This design was run with a modified .lib file in place of the original IHP SG13G2 PDK's. Gate delays, capacitances and power were changed (see the excerpt below), so these are not the results of the original IHP SG13G2. The PDK's .lef, .gds and wire RC files are unchanged.

File: src/rtl/relu_pool_pack.sv
// Activation + max-pool + 4-lane packer feeding a 64-bit output buffer port.
// Optional ReLU activation is enabled by defining RELU_POOL_PACK_RELU_EN.
module relu_pool_pack #(
  parameter int DATA_W      = 16,
  parameter int POOL        = 2,
  parameter int PLANE_WORDS = 64,
  parameter int ADDR_W      = 16
) (
  input  logic              clk,
  input  logic              rst,
  input  logic              in_valid,
  input  logic [DATA_W-1:0] in_data,
  input  logic              flush,
  output logic              out_ena,
  output logic [7:0]        out_wea,
  output logic [ADDR_W-1:0] out_addr,
  output logic [63:0]       out_dina,
  output logic              plane_done,
  output logic              busy
);

  localparam int CNT_W = (POOL > 1) ? $clog2(POOL) : 1;

  logic [CNT_W-1:0]         r_pool_cnt;
  logic [1:0]               r_lane_cnt;
  logic signed [DATA_W-1:0] r_max;
  logic [DATA_W-1:0]        r_lanes [4];
  logic [ADDR_W-1:0]        r_next_addr;
  logic [ADDR_W-1:0]        r_out_addr;
  logic [63:0]              r_out_dina;
  logic                     r_out_ena;
  logic [7:0]               r_out_wea;
  logic                     r_plane_done;

  logic signed [DATA_W-1:0] w_act;
  logic signed [DATA_W-1:0] w_win_max;
  logic                     w_win_done;
  logic                     w_flush_win;
  logic                     w_place;
  logic [2:0]               w_fill;
  logic                     w_write;
  logic [DATA_W-1:0]        w_lanes [4];
  logic [4*DATA_W-1:0]      w_word;
  logic [7:0]               w_wea;

`ifdef RELU_POOL_PACK_RELU_EN
  assign w_act = in_data[DATA_W-1] ? '0 : $signed(in_data);
`else
  assign w_act = $signed(in_data);
`endif

  always_comb begin
    w_win_max = r_max;
    if (in_valid && ((r_pool_cnt == '0) || (w_act > r_max)))
      w_win_max = w_act;
    w_win_done  = in_valid && (r_pool_cnt == CNT_W'(POOL - 1));
    // A flush closes a window only if it holds samples and did not just complete.
    w_flush_win = flush && !w_win_done && (in_valid || (r_pool_cnt != '0));
    w_place     = w_win_done || w_flush_win;
    w_fill      = {1'b0, r_lane_cnt} + {2'b00, w_place};
    w_write     = (w_fill == 3'd4) || (flush && (w_fill != 3'd0));
  end

  for (genvar gi = 0; gi < 4; gi++) begin : g_lane
    assign w_lanes[gi] = (w_place && (r_lane_cnt == 2'(gi))) ? w_win_max : r_lanes[gi];
    assign w_word[4*DATA_W-1-DATA_W*gi -: DATA_W] = w_lanes[gi];
    assign w_wea[7-2*gi -: 2] = (w_fill > 3'(gi)) ? 2'b11 : 2'b00;
  end

  always_ff @(posedge clk) begin
    if (rst) begin
      r_pool_cnt   <= '0;
      r_lane_cnt   <= '0;
      r_max        <= '0;
      r_next_addr  <= '0;
      r_out_addr   <= '0;
      r_out_dina   <= '0;
      r_out_ena    <= 1'b0;
      r_out_wea    <= '0;
      r_plane_done <= 1'b0;
      for (int i = 0; i < 4; i++) r_lanes[i] <= '0;
    end else begin
      r_out_ena    <= w_write;
      r_out_wea    <= w_write ? w_wea : 8'h00;
      r_plane_done <= w_write && (r_next_addr == ADDR_W'(PLANE_WORDS - 1));
      if (in_valid) r_max <= w_win_max;
      if (w_place || flush)
        r_pool_cnt <= '0;
      else if (in_valid)
        r_pool_cnt <= r_pool_cnt + CNT_W'(1);
      // Lanes clear on write so unfilled lanes of a flushed word read as zero.
      if (w_write) begin
        r_out_dina  <= 64'(w_word);
        r_out_addr  <= r_next_addr;
        r_next_addr <= (r_next_addr == ADDR_W'(PLANE_WORDS - 1)) ? '0 : r_next_addr + ADDR_W'(1);
        r_lane_cnt  <= '0;
        for (int i = 0; i < 4; i++) r_lanes[i] <= '0;
      end else begin
        r_lane_cnt <= w_fill[1:0];
        for (int i = 0; i < 4; i++) r_lanes[i] <= w_lanes[i];
      end
    end
  end

  assign out_ena    = r_out_ena;
  assign out_wea    = r_out_wea;
  assign out_addr   = r_out_addr;
  assign out_dina   = r_out_dina;
  assign plane_done = r_plane_done;
  assign busy       = (r_pool_cnt != '0) || (r_lane_cnt != '0);

endmodule

File: config.mk
export PLATFORM = ihp-sg13g2
export DESIGN_NAME = relu_pool_pack
export DESIGN_NICKNAME = d
export VERILOG_FILES = /design/src/rtl/relu_pool_pack.sv
export SDC_FILE = /design/constraint.sdc
export NUM_CORES = 1
export LEC_CHECK = 0
export BUFFER_PORTS_ARGS = -buffer_cell sg13g2_buf_2
export CAP_MARGIN = 20
export CORE_MARGIN = 20
export CORE_UTILIZATION = 40
export DETAILED_ROUTE_END_ITERATION = 6
export LIB_FILES = /design/modified/sg13g2_stdcell_typ_1p20V_25C.lib
export PLACE_DENSITY = 0.69
export SLEW_MARGIN = 25
export SYNTH_ARGS = -nofsm -noshare
export SYNTH_HDL_FRONTEND = slang
export SYNTH_SLANG_ARGS = --single-unit
File: constraint.sdc
create_clock -name clk -period 2.2 [get_ports clk]
set_input_delay 0.22 -clock clk [delete_from_list [all_inputs] [get_ports clk]]
set_output_delay 0.22 -clock clk [all_outputs]
set_load 0.02 [all_outputs]
File: ihp-sg13g2_excerpts/config.mk
# Excerpt of ihp-sg13g2/config.mk
# A value set with ?= is a default, which the design's own settings replace.
export DONT_USE_CELLS += \
sg13g2_lgcp_1 \
sg13g2_sighold \
sg13g2_slgcp_1 \
sg13g2_dfrbp_2
export IO_PLACER_V ?= Metal2
export IO_PLACER_H ?= Metal3
export CORE_MARGIN ?= 17.5
export PLACE_DENSITY ?= 0.65
export MIN_ROUTING_LAYER    ?= Metal2
export MAX_ROUTING_LAYER    ?= Metal5
File: ihp-sg13g2_excerpts/tech.lef
# Excerpt of ihp-sg13g2/lef/sg13g2_tech.lef
LAYER Metal1
  TYPE ROUTING ;
  DIRECTION HORIZONTAL ;
  PITCH 0.42 ;
  WIDTH 0.16 ;
END Metal1
LAYER Metal2
  TYPE ROUTING ;
  DIRECTION VERTICAL ;
  PITCH 0.48 ;
  WIDTH 0.20 ;
END Metal2
LAYER Metal3
  TYPE ROUTING ;
  DIRECTION HORIZONTAL ;
  PITCH 0.42 ;
  WIDTH 0.20 ;
END Metal3
LAYER Metal4
  TYPE ROUTING ;
  DIRECTION VERTICAL ;
  PITCH 0.48 ;
  WIDTH 0.20 ;
END Metal4
LAYER Metal5
  TYPE ROUTING ;
  DIRECTION HORIZONTAL ;
  PITCH 0.42 ;
  WIDTH 0.20 ;
END Metal5
# Excerpt of ihp-sg13g2/lef/sg13g2_stdcell.lef
SITE CoreSite
  CLASS CORE ;
  SIZE 0.48 BY 3.78 ;
END CoreSite
File: ihp-sg13g2_excerpts/setRC.tcl
# Excerpt of ihp-sg13g2/setRC.tcl
# Resistance in kohm and capacitance in pF, per um of wire. Final timing uses extracted values instead.
set_layer_rc -layer Metal2 -resistance 2.53519E-03 -capacitance 1.69121E-04
set_layer_rc -layer Metal3 -resistance 1.54329E-03 -capacitance 1.82832E-04
set_layer_rc -layer Metal4 -resistance 6.31424E-04 -capacitance 1.66454E-04
set_layer_rc -layer Metal5 -resistance 6.84051E-04 -capacitance 8.57431E-05
set_wire_rc -signal -resistance 2.07259E-03 -capacitance 1.73072E-04
set_wire_rc -clock -resistance 2.48603E-03 -capacitance 1.44812E-04
File: ihp-sg13g2_excerpts/modified/cells.lib
/* modified .lib (not the original values) */
/* Excerpt of the modified library that the flow read. It holds, for a selection of cell families,
   the type with the most total area after synthesis (run 1). Some cells of the worst setup path
   after synthesis (run 1) are included. Some of that path's arcs have their delay table, with only
   the index points near the path's slews and loads. Where several tables fit an arc's edges, the
   slowest sets its delay; tables that set no delay on this path are left out. The other tables are
   samples, cut to their first index points. Everything else is left out. */
/* /design/modified/sg13g2_stdcell_typ_1p20V_25C.lib (modified) */
library (sg13g2_stdcell_typ_1p20V_25C) {
  delay_model : table_lookup;
  capacitive_load_unit (1,pf);
  leakage_power_unit : "1pW";
  time_unit : "1ns";
  voltage_unit : "1V";
  input_threshold_pct_fall : 50;
  input_threshold_pct_rise : 50;
  nom_voltage : 1.2;
  output_threshold_pct_fall : 50;
  output_threshold_pct_rise : 50;
  slew_lower_threshold_pct_fall : 20;
  slew_lower_threshold_pct_rise : 20;
  slew_upper_threshold_pct_fall : 80;
  slew_upper_threshold_pct_rise : 80;
  power_lut_template (POWER_7x7ds1) {
    variable_1 : input_transition_time;
    variable_2 : total_output_net_capacitance;
  }
  lu_table_template (TIMING_DELAY_7x7ds1) {
    variable_1 : input_net_transition;
    variable_2 : total_output_net_capacitance;
  }
  power_lut_template (passive_POWER_7x1ds1) {
    variable_1 : input_transition_time;
  }
  cell (sg13g2_a21oi_1) {
    area : 9.072;
    cell_leakage_power : 159.123;
    pin (Y) {
      direction : "output";
      function : "!((A1*A2)+B1)";
      timing () {
        related_pin : "A1";
        timing_sense : negative_unate;
        timing_type : combinational;
        cell_rise (TIMING_DELAY_7x7ds1) {
          index_1 ("0.0186, 0.0966");
          index_2 ("0.001, 0.0234, 0.039");
          values ( \
            "0.0384664, 0.146536, 0.220364", \
            "0.0595712, 0.173153, 0.247328" \
          );
        }
      }
    }
    pin (A1) {
      direction : "input";
      capacitance : 0.00322489;
      rise_capacitance : 0.00319493;
      fall_capacitance : 0.00325485;
    }
    pin (A2) {
      direction : "input";
      capacitance : 0.00326295;
      rise_capacitance : 0.00331253;
      fall_capacitance : 0.00321338;
    }
    pin (B1) {
      direction : "input";
      capacitance : 0.00307977;
      rise_capacitance : 0.00315522;
      fall_capacitance : 0.00300434;
    }
  }
  cell (sg13g2_and3_1) {
    area : 12.7008;
    cell_leakage_power : 143.729;
    pin (X) {
      direction : "output";
      function : "(A*B*C)";
      timing () {
        related_pin : "B";
        timing_sense : positive_unate;
        timing_type : combinational;
        cell_fall (TIMING_DELAY_7x7ds1) {
          index_1 ("0.0186, 0.0966, 0.174");
          index_2 ("0.001, 0.0234");
          values ( \
            "0.0472735, 0.088776", \
            "0.0737986, 0.116055", \
            "0.0912694, 0.134754" \
          );
        }
      }
    }
    pin (A) {
      direction : "input";
      capacitance : 0.00240893;
      rise_capacitance : 0.00240217;
      fall_capacitance : 0.00241569;
    }
    pin (B) {
      direction : "input";
      capacitance : 0.00238869;
      rise_capacitance : 0.0024287;
      fall_capacitance : 0.00234868;
    }
    pin (C) {
      direction : "input";
      capacitance : 0.00239636;
      rise_capacitance : 0.00244778;
      fall_capacitance : 0.00234493;
    }
  }
  cell (sg13g2_buf_1) {
    area : 7.2576;
    cell_leakage_power : 176.507;
    pin (X) {
      direction : "output";
      function : "A";
    }
    pin (A) {
      direction : "input";
      capacitance : 0.00233129;
      rise_capacitance : 0.00236151;
      fall_capacitance : 0.00230107;
    }
  }
  cell (sg13g2_buf_8) {
    area : 23.5872;
    pin (X) {
      direction : "output";
      function : "A";
      timing () {
        related_pin : "A";
        timing_sense : positive_unate;
        timing_type : combinational;
        cell_fall (TIMING_DELAY_7x7ds1) {
          index_1 ("0.0186, 0.0966");
          index_2 ("0.001, 0.1872, 0.312");
          values ( \
            "0.0428677, 0.0874371, 0.111725", \
            "0.0681346, 0.113527, 0.137856" \
          );
        }
      }
    }
    pin (A) {
      direction : "input";
      capacitance : 0.00882275;
      rise_capacitance : 0.00897012;
      fall_capacitance : 0.0086754;
    }
  }
  cell (sg13g2_dfrbpq_1) {
    area : 48.9888;
    cell_leakage_power : 602.409;
    pin (Q) {
      direction : "output";
      function : "IQ";
      timing () {
        related_pin : "CLK";
        timing_sense : non_unate;
        timing_type : rising_edge;
        cell_rise (TIMING_DELAY_7x7ds1) {
          index_1 ("0.0186, 0.0966, 0.174");
          index_2 ("0.001, 0.0234");
          values ( \
            "0.131302, 0.186107", \
            "0.162862, 0.21815", \
            "0.184424, 0.23961" \
          );
        }
      }
    }
    pin (CLK) {
      direction : "input";
      capacitance : 0.00227114;
      rise_capacitance : 0.00243487;
      fall_capacitance : 0.00208012;
      internal_power () {
        rise_power (passive_POWER_7x1ds1) {
          index_1 ("0.0186, 0.0966");
          values ( \
            "0.0199947, 0.0192955" \
          );
        }
      }
    }
    pin (D) {
      direction : "input";
      capacitance : 0.00116409;
      rise_capacitance : 0.00115581;
      fall_capacitance : 0.00117237;
    }
    pin (RESET_B) {
      direction : "input";
      capacitance : 0.00417106;
      rise_capacitance : 0.0041792;
      fall_capacitance : 0.00416427;
    }
    ff (IQ,IQN) {
      clear : "RESET_B'";
      clocked_on : "CLK";
      next_state : "D";
    }
  }
  cell (sg13g2_inv_1) {
    area : 5.4432;
    cell_leakage_power : 81.2741;
    pin (Y) {
      direction : "output";
      function : "!(A)";
      timing () {
        related_pin : "A";
        timing_sense : negative_unate;
        timing_type : combinational;
        cell_rise (TIMING_DELAY_7x7ds1) {
          index_1 ("0.0186, 0.0966");
          index_2 ("0.001, 0.0234");
          values ( \
            "0.0158348, 0.0653706", \
            "0.0306717, 0.0980818" \
          );
        }
      }
    }
    pin (A) {
      direction : "input";
      capacitance : 0.00252336;
      rise_capacitance : 0.0025689;
      fall_capacitance : 0.00247782;
    }
  }
  cell (sg13g2_mux2_2) {
    area : 19.9584;
    cell_leakage_power : 278.363;
    pin (X) {
      direction : "output";
      function : "(!S*A0)+(S*A1)";
      timing () {
        related_pin : "S";
        timing_sense : negative_unate;
        timing_type : combinational;
        when : "(A0 * !A1)";
        cell_fall (TIMING_DELAY_7x7ds1) {
          index_1 ("0.0186, 0.0966, 0.174");
          index_2 ("0.001, 0.0468");
          values ( \
            "0.175956, 0.262409", \
            "0.212649, 0.299379", \
            "0.236086, 0.322604" \
          );
        }
      }
    }
    pin (A0) {
      direction : "input";
      capacitance : 0.00313245;
      rise_capacitance : 0.00317705;
      fall_capacitance : 0.00308784;
    }
    pin (A1) {
      direction : "input";
      capacitance : 0.00324906;
      rise_capacitance : 0.00329381;
      fall_capacitance : 0.0032043;
    }
    pin (S) {
      direction : "input";
      capacitance : 0.00569766;
      rise_capacitance : 0.00575012;
      fall_capacitance : 0.0056452;
    }
  }
  cell (sg13g2_nand2_1) {
    area : 7.2576;
    cell_leakage_power : 77.9958;
    pin (Y) {
      direction : "output";
      function : "!(A*B)";
    }
    pin (A) {
      direction : "input";
      capacitance : 0.00259734;
      rise_capacitance : 0.00263488;
      fall_capacitance : 0.0025598;
    }
    pin (B) {
      direction : "input";
      capacitance : 0.00268031;
      rise_capacitance : 0.00278643;
      fall_capacitance : 0.00257418;
    }
  }
  cell (sg13g2_nand4_1) {
    area : 10.8864;
    pin (Y) {
      direction : "output";
      function : "!(A*B*C*D)";
      timing () {
        related_pin : "C";
        timing_sense : negative_unate;
        timing_type : combinational;
        cell_fall (TIMING_DELAY_7x7ds1) {
          index_1 ("0.0186, 0.0966, 0.174");
          index_2 ("0.001, 0.0234");
          values ( \
            "0.0586004, 0.190264", \
            "0.0775816, 0.212455", \
            "0.0908446, 0.231746" \
          );
        }
      }
    }
    pin (A) {
      direction : "input";
      capacitance : 0.00258393;
      rise_capacitance : 0.00261222;
      fall_capacitance : 0.00255562;
    }
    pin (B) {
      direction : "input";
      capacitance : 0.00270931;
      rise_capacitance : 0.00279628;
      fall_capacitance : 0.00262232;
    }
    pin (C) {
      direction : "input";
      capacitance : 0.00272616;
      rise_capacitance : 0.00282458;
      fall_capacitance : 0.00262775;
    }
    pin (D) {
      direction : "input";
      capacitance : 0.00269941;
      rise_capacitance : 0.00280914;
      fall_capacitance : 0.00258968;
    }
  }
  cell (sg13g2_nor2b_1) {
    area : 9.072;
    cell_leakage_power : 181.059;
    pin (Y) {
      direction : "output";
      function : "!(A+!B_N)";
      internal_power () {
        related_pin : "B_N";
        rise_power (POWER_7x7ds1) {
          index_1 ("0.0186, 0.0966, 0.174");
          index_2 ("0.001, 0.0234, 0.039");
          values ( \
            "0.00785851, 0.00815976, 0.00813825", \
            "0.00767907, 0.00806467, 0.0082334", \
            "0.007619, 0.00797317, 0.00798547" \
          );
        }
      }
    }
    pin (A) {
      direction : "input";
      capacitance : 0.00274807;
      rise_capacitance : 0.00281754;
      fall_capacitance : 0.00267861;
    }
    pin (B_N) {
      direction : "input";
      capacitance : 0.00212997;
      rise_capacitance : 0.00215836;
      fall_capacitance : 0.0021016;
    }
  }
  cell (sg13g2_nor4_2) {
    area : 21.7728;
    pin (Y) {
      direction : "output";
      function : "!(A+B+C+D)";
      timing () {
        related_pin : "A";
        timing_sense : negative_unate;
        timing_type : combinational;
        cell_rise (TIMING_DELAY_7x7ds1) {
          index_1 ("0.0966, 0.174");
          index_2 ("0.001, 0.0468");
          values ( \
            "0.110695, 0.333817", \
            "0.124184, 0.34964" \
          );
        }
      }
    }
    pin (A) {
      direction : "input";
      capacitance : 0.00541335;
      rise_capacitance : 0.00535081;
      fall_capacitance : 0.00547588;
    }
    pin (B) {
      direction : "input";
      capacitance : 0.00537413;
      rise_capacitance : 0.00535782;
      fall_capacitance : 0.00539043;
    }
    pin (C) {
      direction : "input";
      capacitance : 0.00533174;
      rise_capacitance : 0.00535814;
      fall_capacitance : 0.00530533;
    }
    pin (D) {
      direction : "input";
      capacitance : 0.00520193;
      rise_capacitance : 0.00537556;
      fall_capacitance : 0.0050283;
    }
  }
  cell (sg13g2_o21ai_1) {
    area : 9.072;
    cell_leakage_power : 108.91;
    pin (Y) {
      direction : "output";
      function : "!((A1+A2)*B1)";
      timing () {
        related_pin : "A1";
        timing_sense : negative_unate;
        timing_type : combinational;
        cell_rise (TIMING_DELAY_7x7ds1) {
          index_1 ("0.0186, 0.0966");
          index_2 ("0.001, 0.0234");
          values ( \
            "0.0534732, 0.178902", \
            "0.0762786, 0.204826" \
          );
        }
      }
      internal_power () {
        related_pin : "B1";
        rise_power (POWER_7x7ds1) {
          index_1 ("0.0186, 0.0966");
          index_2 ("0.001, 0.0234, 0.039");
          values ( \
            "0.00255469, 0.00332939, 0.00331789", \
            "0.00232333, 0.00297335, 0.00303214" \
          );
        }
      }
    }
    pin (A1) {
      direction : "input";
      capacitance : 0.00316926;
      rise_capacitance : 0.00325633;
      fall_capacitance : 0.00308218;
    }
    pin (A2) {
      direction : "input";
      capacitance : 0.00314016;
      rise_capacitance : 0.00331589;
      fall_capacitance : 0.00296444;
    }
    pin (B1) {
      direction : "input";
      capacitance : 0.00301705;
      rise_capacitance : 0.00310164;
      fall_capacitance : 0.00293246;
    }
  }
  cell (sg13g2_or3_2) {
    area : 14.5152;
    cell_leakage_power : 287.951;
    pin (X) {
      direction : "output";
      function : "(A+B+C)";
      timing () {
        related_pin : "A";
        timing_sense : positive_unate;
        timing_type : combinational;
        cell_rise (TIMING_DELAY_7x7ds1) {
          index_1 ("0.0186, 0.0966");
          index_2 ("0.001, 0.0468");
          values ( \
            "0.0990434, 0.197008", \
            "0.157266, 0.25617" \
          );
        }
      }
    }
    pin (A) {
      direction : "input";
      capacitance : 0.00224955;
      rise_capacitance : 0.00225676;
      fall_capacitance : 0.00224233;
    }
    pin (B) {
      direction : "input";
      capacitance : 0.00219374;
      rise_capacitance : 0.00222401;
      fall_capacitance : 0.00216347;
    }
    pin (C) {
      direction : "input";
      capacitance : 0.00208514;
      rise_capacitance : 0.00217065;
      fall_capacitance : 0.00199963;
    }
  }
  cell (sg13g2_tiehi) {
    area : 7.2576;
    cell_leakage_power : 90.0025;
    pin (L_HI) {
      direction : "output";
      function : "1";
    }
  }
  cell (sg13g2_xnor2_1) {
    area : 14.5152;
    pin (Y) {
      direction : "output";
      function : "!(A^B)";
      timing () {
        related_pin : "B";
        timing_sense : positive_unate;
        timing_type : combinational;
        when : "A";
        cell_rise (TIMING_DELAY_7x7ds1) {
          index_1 ("0.0186, 0.0966");
          index_2 ("0.001, 0.0234");
          values ( \
            "0.0524154, 0.10387", \
            "0.0772549, 0.12987" \
          );
        }
      }
    }
    pin (A) {
      direction : "input";
      capacitance : 0.0062964;
      rise_capacitance : 0.00633358;
      fall_capacitance : 0.00625923;
    }
    pin (B) {
      direction : "input";
      capacitance : 0.00569891;
      rise_capacitance : 0.00572276;
      fall_capacitance : 0.00567505;
    }
  }
  cell (sg13g2_xor2_1) {
    area : 14.5152;
    cell_leakage_power : 203.299;
    pin (X) {
      direction : "output";
      function : "(A^B)";
    }
    pin (A) {
      direction : "input";
      capacitance : 0.0064347;
      rise_capacitance : 0.00651129;
      fall_capacitance : 0.00635811;
    }
    pin (B) {
      direction : "input";
      capacitance : 0.00575188;
      rise_capacitance : 0.00584278;
      fall_capacitance : 0.00566098;
    }
  }
}
Results with the modified .lib:
==> Use of the excerpt's cells after synthesis (run 1) <==
{ "synth_cells_by_type": {"columns": ["cell_type", "n", "total_area_um2"], "rows": [
  ["dfrbpq_1", 185, 9062.9],
  ["o21ai_1", 141, 1279.2],
  ["nor2b_1", 135, 1224.7],
  ["a21oi_1", 75, 680.4],
  ["buf_1", 67, 486.3],
  ["nand2_1", 45, 326.6],
  ["mux2_2", 15, 299.4],
  ["inv_1", 52, 283.0],
  ["buf_8", 10, 235.9],
  ["xor2_1", 14, 203.2],
  ["xnor2_1", 12, 174.2],
  ["nand4_1", 6, 65.3],
  ["and3_1", 5, 63.5],
  ["nor4_2", 2, 43.5],
  ["or3_2", 1, 14.5],
  ["tiehi", 1, 7.3],
  ["types not in the excerpt (16)", 173, 1705.0],
  ["all cells", 939, 16154.9]
]} }

==> Cell delays on the worst setup path before layout (run 1) <==
OpenSTA, ideal clock, no wires.
{ "synth_launch": {"path_kind": "input to register", "port_arrival_ns": 0.2200} }
{ "synth_arcs": {"columns": ["cell_type", "pins", "edge_in_out", "in_slew_ns", "load_pF", "arc_delay_ns", "out_arrival_ns"], "rows": [
  ["xnor2_1", "B->Y", "rise->rise", 0.0000, 0.0028, 0.0507, 0.2707],
  ["nand4_1", "C->Y", "rise->fall", 0.0440, 0.0112, 0.1254, 0.3960],
  ["nor4_2", "A->Y", "fall->rise", 0.1174, 0.0057, 0.1374, 0.5334],
  ["o21ai_1", "B1->Y", "rise->fall", 0.0927, 0.0050, 0.0562, 0.5896],
  ["and3_1", "B->X", "fall->fall", 0.0431, 0.0031, 0.0595, 0.6490],
  ["o21ai_1", "A1->Y", "fall->rise", 0.0171, 0.0040, 0.0697, 0.7187],
  ["buf_4", "A->X", "rise->rise", 0.0637, 0.0466, 0.0901, 0.8088],
  ["buf_16", "A->X", "rise->rise", 0.0432, 0.0575, 0.0538, 0.8626],
  ["mux2_2", "S->X", "rise->fall", 0.0199, 0.0087, 0.1910, 1.0537],
  ["buf_8", "A->X", "fall->fall", 0.0496, 0.0246, 0.0586, 1.1123],
  ["o21ai_1", "A1->Y", "fall->rise", 0.0176, 0.0012, 0.0540, 1.1663]
]} }
{ "synth_path_end": {"t_arrival_ns": 1.1663, "t_required_ns": 2.0951, "setup_slack_ns": 0.9288} }

Results with the modified .lib:
==> metrics.cfg, run 1 <==
[cells_and_area]
multi_input_area_um2=5900
n_antenna_cell=0
final_nets=1301
fill_cells=2263
drive_gt1_frac=0.142
final_cell_area_um2=19800
syn_to_final_growth_pct=22.5
regArea_um2=9060

[synthesis]
synth_comb_area_leader=compound AO/OA/AOI/OAI gates
synthTopCellsByArea=dfrbpq_1 (56%), o21ai_1 (7.9%), nor2b_1 (7.6%)
syn_area_per_cell_um2=17.2
synth-compound-area-share=0.167
ys_ff_latch=185
ys_seq_area_frac=0.561
synthXorXnorAreaFrac=0.0234
ys_warn_count=1
synthMuxAreaShare=0.0185
synth.top_cell.area_share=0.561
synth-simple-area-share=0.156
yosys_most_used_dff=dfrbpq_1
netlist_area_um2=16200
syn_inst=939
yosys.area.top_type=dfrbpq_1
ys_types=32

[grt]
grt_pass1_vias=7447
grt-ovfl-total=0
antenna_found_initial=0
grt_max_degree=17
grt_pass1_wl_um=52100
grtUsageTotal=0.0776

[route]
avgViaCountPerCell=5.63
dr_wl_metal4_um=917
wl_per_cell_um=26.3
remaining_drc_errors=0
drt_first_pass_iters=5
antenna_left=0
drtIter0Drc=421
finalWirelength_um=33900
vias=7243
drt-metal2-wl_um=18200
wl_metal3_um=14800

[clock_tree]
hold_buffers=0
cts_setup_buffers=0
htreeDepth=5
cts_buffer_depth=3
path_clk_slew_ns=0.02
postCtsResizedCells=0
cts_sinks=185
clock-root-buffer=buf_8
cts_tree=done
clock_latency_ns=0.24
cts_made_buffers=49

[timing]
drv_fanout=1
setup_viol=0
maxSlewViolCount=0
setup_ws_ns=0.544
fin_tns_setup_ns=0
fin_crit_ns=1.66
max_freq_mhz=604
slew_headroom=0.884
tightest_slew_ns=0.292
clock_skew_ns=0.00908
fin_crit_sh=0.753
hold_viol_final=0
rsz0062_at_grt=false

[placement]
hpwl_um=25300
placedInstanceArea_um2=18200
dpl_worst_slack_ns=0.494
place_congestion=0.513
numPortBuffers=110

[power_and_ir_drop]
pwr-share-seq=0.619
combPwrFrac=0.037
clockPowerShare=0.344
internal_power_w=0.0123
finalPower_w=0.0136
swShare=0.100
switching_power_w=0.00137
leakage_nw=2010
p_per_area_nw_per_um2=690
peakVddDrop_mv=10.7

[floorplanning]
fp.dieH_um=241
die_w_um=241
start_util=0.410
die-area_um2=58100
num_rows=52
core_area_um2=39400
io_pins=111
taps=0

[worst_hold_path]
hp-class=in2reg
min_from=flush

[status]
status=finished, violations left
violations=max-fanout violations

[critical_path]
crit_type=reg2reg
cp_slowest_stage_delay_ns=0.33
crit_fanout=8
crit_path_top_delay_cell=mux2_2
start_kind=register
r2r-start=r_max[14]
crit_start=r_max[14]
cp_common_cell=o21ai_1
crit_path_cell_trace=xnor2_1, nand4_1, nor4_2, o21ai_1, and3_1, o21ai_1, buf_1, buf_1, mux2_2, o21ai_1
cp_data_required_time_ns=2.33
end_kind=register
arrival_ns=1.79

[run]
cap_violations=0

[cell families after synthesis]
kind of cell / count (synthesis)
muxes: 15
DFF: 185
and+or+nand+nor: 286
other: 1
AOI/OAI and AO/OA: 282
xor gates and xnor gates: 26
buffers and inverters: 144
[through the flow]
| step | utilization | hold slack, ns | cells |
|---|---|---|---|
| after global placement | 0.462 | 0.230 | 1230 |
| final | 0.502 | 0.0858 | 1286 |
| after detailed placement | 0.462 | 0.236 | 1230 |
| after global routing | 0.502 | 0.0739 | 1286 |
| after floorplan | - | 0.229 | 1123 |
| after CTS | 0.502 | 0.0714 | 1286 |
[cells in the final DEF, fill, tap and decap left out]
cell type / synthesis / routed
xnor2_1: 12 / 12
nand2_1: 45 / 45
nand3b_1: 1 / 1
o21ai_1: 141 / 141
nor2_1: 43 / 43
and3_1: 5 / 5
and2_1: 6 / 6
buf_16: 1 / 16
nand3_1: 9 / 9
inv_1: 52 / 52
a21oi_1: 75 / 75
buf_2: 12 / 111
nor4_1: 3 / 3
mux2_2: 15 / 15
or2_1: 1 / 1
a22oi_1: 61 / 61
xor2_1: 14 / 14
nor2b_1: 135 / 135
nor2_2: 3 / 3
nor4_2: 2 / 2
tiehi: 1 / 185
and4_1: 3 / 3
or3_2: 1 / 1
dfrbpq_1: 185 / 185
nand4_1: 6 / 6
buf_8: 10 / 33
nor3_1: 6 / 6
a21oi_2: 1 / 1
nand2b_1: 17 / 17
a221oi_1: 4 / 4
buf_1: 67 / 95
[Yosys cell counts (4+ instances only)]
| cell type | instances |
|---|---|
| xnor2_1 | 12 |
| nand2b_1 | 17 |
| mux2_2 | 15 |
| dfrbpq_1 | 185 |
| xor2_1 | 14 |
| and3_1 | 5 |
| buf_8 | 10 |
| o21ai_1 | 141 |
| buf_2 | 12 |
| a221oi_1 | 4 |
| and2_1 | 6 |
| buf_1 | 67 |
| inv_1 | 52 |
| a22oi_1 | 61 |
| nor2b_1 | 135 |
| nand3_1 | 9 |
| nand4_1 | 6 |
| nor3_1 | 6 |
| nor2_1 | 43 |
| nand2_1 | 45 |
| a21oi_1 | 75 |
[power groups by stage]
stage | Combinational [W] | Sequential (W) | Clock [W]
6_report | 0.000511 | 0.00844 | 0.00469
5_1_grt | 0.000561 | 0.00845 | 0.00489
4_1_cts | 0.000508 | 0.00844 | 0.00472
3_5_place_dp | 0.000506 | 0.00849 | 0
3_3_place_gp | 0.000499 | 0.00849 | 0
2_1_floorplan | 0.000426 | 0.00849 | 0
[final timing paths]
check / endpoint / slack [ns] / depth (start not counted)
worst max-delay path: out_dina[27] / 0.54 / 10
worst min-delay path: r_lane_cnt[1] / 0.09 / 2
worst max register to register: out_dina[27] / 0.54 / 10
worst min register to register: out_dina[63] / 0.24 / 2
[critical path, delay by kind of cell, from the launching register on]
family / cells / cell delay [ns]
AOI/OAI and AO/OA: 3 / 0.24
xor gates and xnor gates: 1 / 0.09
DFF: 1 / 0.19
and+or+nand+nor: 3 / 0.37
buffers and inverters: 2 / 0.33
muxes: 1 / 0.33
[cell type report]
class                           instances  area share
Sequential cell                       185       0.458
Multi-Input combinational cell        609       0.298
Timing Repair Buffer                  199      0.0832
Clock buffer                           56      0.0786
Tie cell                              185      0.0679
Inverter                               52      0.0143
[per-layer routing]
layer,vias to the layer above,share of wire,global-route usage
Metal2,3282,0.54,0.194
Metal1,3808,-,-
Metal3,153,0.44,0.123
Metal5,-,0,0
Metal4,0,0.027,0.00210
[registers in the layout (all words and copies together) (netlist names)]
name	cells
out_dina	64
r_lanes	64
out_addr	16
r_max	16
r_next_addr	16
out_wea	4
r_lane_cnt	2
out_ena	1
plane_done	1
r_pool_cnt	1
Note: power is estimated with default switching activity, not from simulation.
==> run 2: changes to the inputs <==
--- a/config.mk
+++ b/config.mk
@@ -5,6 +5,7 @@
 export SDC_FILE = /design/constraint.sdc
 export NUM_CORES = 1
 export LEC_CHECK = 0
+export ABC_AREA = 1
 export BUFFER_PORTS_ARGS = -buffer_cell sg13g2_buf_2
 export CAP_MARGIN = 20
 export CORE_MARGIN = 20
==> constraint.sdc (replaced) <==
create_clock -name clk -period 1.7 [get_ports clk]
set_input_delay 0.17 -clock clk [delete_from_list [all_inputs] [get_ports clk]]
set_output_delay 0.17 -clock clk [all_outputs]
set_load 0.02 [all_outputs]
Results with the modified .lib:
==> run 2 against run 1 <==
  * The run still ends with max-fanout violations unresolved
  * Sequential share of layout area grew 0.79 points
  * Combinational power up 19%
  * Worst hold slack worse by 0.014 ns
  * First-iteration DRC count is 15% lower
  * Sequential power grew 30%
  * Clock power increased by 28%
  * Clock-buffer cell count stayed put
  * Register-to-register slack worse by 0.20 ns
  * Cell area decreased by 1.7%
  * Core utilization increased by 1.1 points
  * Non-clock buffer count shrank 15
  * Global-route usage fell by 0.20 points
  * Largest cell class unchanged
==> metrics.cfg, run 2 <==
[clock_tree]
htreeDepth=5  ; unchanged
path_clk_slew_ns=0.02  ; about the same
cts_setup_buffers=0  ; unchanged
cts_made_buffers=49  ; unchanged
cts_buffer_depth=3  ; unchanged
cts_sinks=185  ; unchanged
hold_buffers=0  ; unchanged
clock-root-buffer=buf_8
postCtsResizedCells=0  ; unchanged
cts_tree=done
clock_latency_ns=0.25  ; about the same

[floorplanning]
start_util=0.410  ; about the same
io_pins=111  ; unchanged
die_w_um=237  ; -1.6%
core_area_um2=37900  ; -3.8%
die-area_um2=56200  ; -3.2%
taps=0  ; unchanged
num_rows=51  ; -1.9%
fp.dieH_um=237  ; -1.6%

[critical_path]
crit_path_top_delay_cell=dfrbpq_1
end_kind=register
crit_family=simple AND/OR/NAND/NOR gates
cp_data_required_time_ns=1.85  ; -0.48 ns
cp_slowest_stage_delay_ns=0.16  ; -0.17 ns
crit_type=reg2reg
crit_path_cell_trace=inv_2, nand2_1, o21ai_1, nor3_1, nand3_1, nor2_1, nand2_1, nand2_1, nand2_1, nand2_1, nand2_1, nand2_2, buf_1, buf_1, nand3_1, nand3_1, nand3_1, nand2_1
cp_common_cell=nand2_1
arrival_ns=1.51  ; -0.28 ns
cp.buffers_inverters=3  ; +1
start_kind=register
crit_fanout=8  ; unchanged

[cells_and_area]
fill_cells=2162  ; -4.5%
n_antenna_cell=0  ; unchanged
drive_gt1_frac=0.158  ; +0.0163
fin_util=0.513  ; +0.0110
final_nets=1314  ; +1.0%
final_cell_mix=nand2_1 (187), dfrbpq_1 (185), tiehi (185)
syn_to_final_growth_pct=25.1
regArea_um2=9060  ; unchanged
multi_input_area_um2=5490  ; -6.9%
final_cells=1299  ; +1.0%
final_common_cell=nand2_1

[synthesis]
syn_inst=939  ; unchanged
yosysMostFrequentCell=nand2_1
synthTopCellsByArea=dfrbpq_1 (58%), nand3_1 (10%), nand2_1 (8.7%)
synth.top_cell.area_share=0.583  ; +0.0219
ys_seq_area_frac=0.583  ; +0.0219
synth_commonest_cells=nand2_1 (187), dfrbpq_1 (185), nand3_1 (178)
yosys.area.top_type=dfrbpq_1
ys_types=28  ; -13%
syn_area_per_cell_um2=16.6  ; -3.8%
yosys_most_used_dff=dfrbpq_1
netlist_area_um2=15500  ; -3.8%
ys_warn_count=1  ; unchanged
ys_ff_latch=185  ; unchanged

[run]
cap_violations=0  ; unchanged

[grt]
grt_pass1_wl_um=48400  ; -6.9%
grt-ovfl-total=0  ; unchanged
antenna_found_initial=0  ; unchanged
grt_pass1_vias=7292  ; -2.1%
grtUsageTotal=0.0756  ; -0.00200
grt_max_degree=17  ; unchanged

[route]
antenna_left=0  ; unchanged
drtIter0Drc=358  ; -15%
avgViaCountPerCell=5.29  ; -6.1%
remaining_drc_errors=0  ; unchanged
finalWirelength_um=31500  ; -7.1%
drt_first_pass_iters=5  ; unchanged
wl_per_cell_um=24.2  ; -8.0%
vias=6871  ; -5.1%

[placement]
numPortBuffers=110  ; unchanged
place_congestion=0.502  ; -2.1%
post-place-cells=1243  ; +1.1%
hpwl_um=24900  ; -1.4%
dpl_worst_slack_ns=0.318  ; -0.176 ns

[power_and_ir_drop]
internal_power_w=0.0159  ; +30%
swShare=0.0943  ; -0.00617
leakage_nw=1890  ; -6.1%
p_per_area_nw_per_um2=905  ; +31%
clockPowerShare=0.341  ; -0.003
peakVddDrop_mv=24.7  ; +130%
combPwrFrac=0.034  ; -0.003
switching_power_w=0.00166  ; +21%
finalPower_w=0.0176  ; +29%
pwr-share-seq=0.624  ; +0.005

[timing]
fin_crit_sh=0.797  ; +0.0447
fin_crit_ns=1.36  ; -0.300 ns
hold_viol_final=0  ; unchanged
max_freq_mhz=738  ; +22%
rsz0062_at_grt=false
maxSlewViolCount=0  ; unchanged
tightest_slew_ns=0.240  ; -0.0520 ns
fin_tns_setup_ns=0  ; unchanged
slew_headroom=0.904  ; +0.0208
drv_fanout=1  ; unchanged
clock_skew_ns=0.0108  ; +0.00176 ns
setup_ws_ns=0.344  ; -0.200 ns
setup_viol=0  ; unchanged

[status]
status=finished, violations left
violations=max-fanout violations

[worst_hold_path]
hp-class=in2reg

## run 2: changes by cell type in the layout (fill, tap and decap cells not counted), moves of 59 or more
cell,before,now
nand3_1,9,178
nand2_1,45,187
nor2b_1,135,2
o21ai_1,141,25
a22oi_1,61,0
nand2b_1,17,76
## run 2: per-layer routing
layer / global-route usage / up-vias / wire length, um
Metal5: 0 / - / 58
Metal4: 0.00133 / 5 / 821
Metal3: 0.121 / 98 / 13700
Metal2: 0.187 / 3028 / 16900
Metal1: - / 3740 / -
## run 2: layout make-up
type	instances	area share
multi-input combinational	614	0.282
clock buffer	56	0.0799
sequential	185	0.466
timing repair buffer	184	0.0812
inverter	75	0.0215
tie	185	0.0690
## run 2: worst reg2reg max path, stage by stage (launching register included)
cell,delay [ns]
dfrbpq_1,0.16
inv_2,0.03
nand2_1,0.03
o21ai_1,0.04
nor3_1,0.09
nand3_1,0.08
nor2_1,0.05
nand2_1,0.04
nand2_1,0.02
nand2_1,0.03
nand2_1,0.02
nand2_1,0.04
nand2_2,0.04
buf_1,0.09
buf_1,0.11
nand3_1,0.16
nand3_1,0.08
nand3_1,0.10
nand2_1,0.03
## run 2: power by group through the flow
stage | registers, W | logic [W] | clock network, W
after detailed placement | 0.0110 | 0.000599 | 0
after global routing | 0.0110 | 0.000672 | 0.00627
after CTS | 0.0110 | 0.000601 | 0.00607
final | 0.0110 | 0.000606 | 0.00601
after floorplan | 0.0111 | 0.000392 | 0
after global placement | 0.0110 | 0.000595 | 0
## run 2: path summary, 6_finish.rpt
check	start	endpoint	slack, ns	cells after the start
worst max register to register	r_max[10]	out_dina[16]	0.34	18
worst max-delay path	r_max[10]	out_dina[16]	0.34	18
worst min-delay path	rst	r_next_addr[15]	0.07	2
worst min register to register	out_dina[37]	out_dina[37]	0.22	2
## run 2: logic make-up after synthesis
logic type             count (synthesis)  synth area share
buffers and inverters                139            0.0633
XOR/XNOR                               2           0.00187
AND/OR/NAND/NOR                      563             0.323
flip-flops                           185             0.583
other                                  1          0.000467
AO/OA/AOI/OAI                         49            0.0289
## run 2: per-stage QoR
step / instance area, um^2 / hold slack, ns
6_report: 19500 / 0.0721
5_1_grt: 19500 / 0.0669
4_1_cts: 19500 / 0.0694
3_5_place_dp: 17900 / 0.222
3_3_place_gp: 17900 / 0.221
2_1_floorplan: 16900 / 0.227
==> run 3: changes to the inputs <==
==> constraint.sdc (replaced) <==
create_clock -name clk -period 1.3 [get_ports clk]
set_input_delay 0.13 -clock clk [delete_from_list [all_inputs] [get_ports clk]]
set_output_delay 0.13 -clock clk [all_outputs]
set_load 0.02 [all_outputs]
Results with the modified .lib:
==> run 3 against run 2 <==
  * The flow still finishes with violations (max-fanout violations)
  * Sequential power increased by 31%
  * Clock-buffer cell count unchanged
  * Worst hold slack worse by 0.024 ns
  * Die area unchanged
  * Clock power rose by 31%
  * Largest cell class unchanged
  * Sequential share of layout area is 1.2 points lower
  * Critical endpoint is now out_dina[18]
  * Core utilization rose by 1.4 points
  * Largest power group unchanged
  * Critical path type unchanged
  * Register-to-register slack lost 0.31 ns
  * Critical path depth did not move
  * Non-clock buffer count up 30
==> metrics.cfg, run 3 (same netlist as run 2, synthesis figures left out) <==
[route]
remaining_drc_errors=0  ; unchanged
dr_wl_metal4_um=866  ; +5.5%
antenna_left=0  ; unchanged
avgViaCountPerCell=5.29  ; about the same
finalWirelength_um=32100  ; +2.0%
wl_metal3_um=14000  ; +2.1%
drt_first_pass_iters=5  ; unchanged
vias=7035  ; +2.4%
drtIter0Drc=304  ; -15%
wl_per_cell_um=24.2  ; -0.26%
drt-metal2-wl_um=17300  ; +2.2%

[clock_tree]
path_clk_slew_ns=0.02  ; about the same
htreeDepth=5  ; unchanged
cts_sinks=185  ; unchanged
cts_buffer_depth=3  ; unchanged
cts_made_buffers=49  ; unchanged
clock_latency_ns=0.25  ; about the same
cts_tree=done
clock-root-buffer=buf_8

[critical_path]
crit_type=reg2reg
start_kind=register
crit_path_top_delay_cell=dfrbpq_2
crit_path_end=out_dina[18]
r2r_slack_ns=0.03  ; -0.31 ns
cp_num_cells=18  ; unchanged
worstReg2RegEnd=out_dina[18]
cp.buffers_inverters=6  ; +3
arrival_ns=1.41  ; -0.10 ns
crit_fanout=6  ; -2
crit_path_cell_trace=inv_2, nand2_1, o21ai_1, nor3_2, nand3_1, buf_2, nor3_2, nor2b_1, nand2_2, nand2_2, buf_8, buf_8, nand3_1, buf_4, nand3_1, buf_2, nand3_1, nand2_1
crit_family=simple AND/OR/NAND/NOR gates
r2r_cells=18  ; unchanged
r2r-start=r_max[10]
end_kind=register
crit_start=r_max[10]
cp_common_cell=nand3_1
cp_slowest_stage_delay_ns=0.15  ; about the same
cp_data_required_time_ns=1.45  ; -0.40 ns

[status]
status=finished, violations left
violations=max-fanout violations

[cells_and_area]
final_nets=1344  ; +2.3%
n_antenna_cell=0  ; unchanged
syn_to_final_growth_pct=28.5
final_common_cell=tiehi
drive_gt1_frac=0.186  ; +0.0280
final_cell_mix=tiehi (185), nand2_1 (184), dfrbpq_1 (183)

[placement]
dpl_worst_slack_ns=-0.00900  ; -0.327 ns
place_congestion=0.499  ; -0.62%
hpwl_um=24800  ; -0.76%
numPortBuffers=110  ; unchanged

[grt]
grt_pass1_wl_um=48700  ; +0.57%
grtUsageTotal=0.0759  ; +0.000242
grt-ovfl-total=0  ; unchanged
grt_pass1_vias=7339  ; +0.64%
grt_max_degree=17  ; unchanged
antenna_found_initial=0  ; unchanged

[worst_hold_path]
hp-class=in2reg

[timing]
max_freq_mhz=790  ; +7.1%
drv_fanout=1  ; unchanged
fin_tns_setup_ns=0  ; unchanged
hold_viol_final=0  ; unchanged
setup_viol=0  ; unchanged
fin_crit_ns=1.27  ; -0.0896 ns
setup_ws_ns=0.0339  ; -0.310 ns
tightest_slew_ns=0.254  ; +0.0142 ns
slew_headroom=0.899  ; -0.00565
clock_skew_ns=0.0205  ; +0.00963 ns
maxSlewViolCount=0  ; unchanged
fin_crit_sh=0.974  ; +0.176

[floorplanning]
core_area_um2=37900  ; unchanged
fp.dieH_um=237  ; unchanged
io_pins=111  ; unchanged
taps=0  ; unchanged
num_rows=51  ; unchanged
die_w_um=237  ; unchanged
die-area_um2=56200  ; unchanged
start_util=0.410  ; unchanged

[power_and_ir_drop]
p_per_area_nw_per_um2=1160  ; +28%
peakVddDrop_mv=29.1  ; +18%
leakage_nw=1840  ; -2.4%

[run]
cap_violations=0  ; unchanged

[run 3: cell types whose count changed in the layout (fill, tap and decap cells not counted), moves of 2 or more]
cell      before  now
dfrbpq_2       0    2
nor3_1        12    9
nand2_1      187  184
buf_4          1    3
buf_1         75   73
dfrbpq_1     185  183
nor3_2         3    6
buf_8         35   47
nand2_2       24   27
buf_2        113  130
[run 3: power breakdown]
part | total, W | internal (W) | switching, W
combinational | 0.000919 | 0.000452 | 0.000467
sequential | 0.0144 | 0.0143 | 0.0000405
clock | 0.00787 | 0.00617 | 0.00169
[run 3: per-stage QoR]
step	area, um^2	cells	power [W]	hold slack [ns]	util
global placement	18100	1248	0.0153	0.220	0.477
detailed placement	18100	1248	0.0153	0.221	0.477
finish	20000	1329	0.0232	0.0479	0.526
CTS	19700	1306	0.0232	0.00568	0.519
global route	20000	1329	0.0236	0.0308	0.526
floorplan	16900	1123	0.0150	0.227	-
[run 3: worst reg2reg max path: stages, from the launching register on]
cell,delay (ns)
dfrbpq_2,0.15
inv_2,0.02
nand2_1,0.03
o21ai_1,0.06
nor3_2,0.09
nand3_1,0.10
buf_2,0.07
nor3_2,0.08
nor2b_1,0.04
nand2_2,0.03
nand2_2,0.06
buf_8,0.07
buf_8,0.05
nand3_1,0.03
buf_4,0.07
nand3_1,0.08
buf_2,0.08
nand3_1,0.03
nand2_1,0.03
[run 3: repair_timing]
action                     4_1_cts  5_1_grt
setup buffers                    2       22
resized for setup                0       17
hold buffers                     0        1
pin swaps                        0        7
hold endpoints to repair         0        2
setup endpoints to repair        3      111
[run 3: worst min path at each step]
stage,from,end,depth (start not counted)
2_1_floorplan,r_next_addr[5],plane_done,2
3_3_place_gp,out_dina[19],out_dina[19],2
3_5_place_dp,out_dina[31],out_dina[31],2
4_1_cts,rst,r_max[12],2
5_1_grt,flush,r_pool_cnt,3
6_report,flush,r_pool_cnt,3
[run 3: metal layers]
metal	global-route usage	share of wire
Metal4	0.000156	0.027
Metal2	0.188	0.54
Metal5	0	0
Metal3	0.122	0.43
[run 3: area by class of cell]
| type | count | area, um^2 |
|---|---|---|
| clock buffers | 56 | 1550 |
| fillers | 2165 | 18000 |
| inverters | 75 | 419 |
| multi-input cells | 614 | 5540 |
| flip-flops and latches | 185 | 9070 |
| tie cells | 185 | 1340 |
| repair buffers | 214 | 2050 |
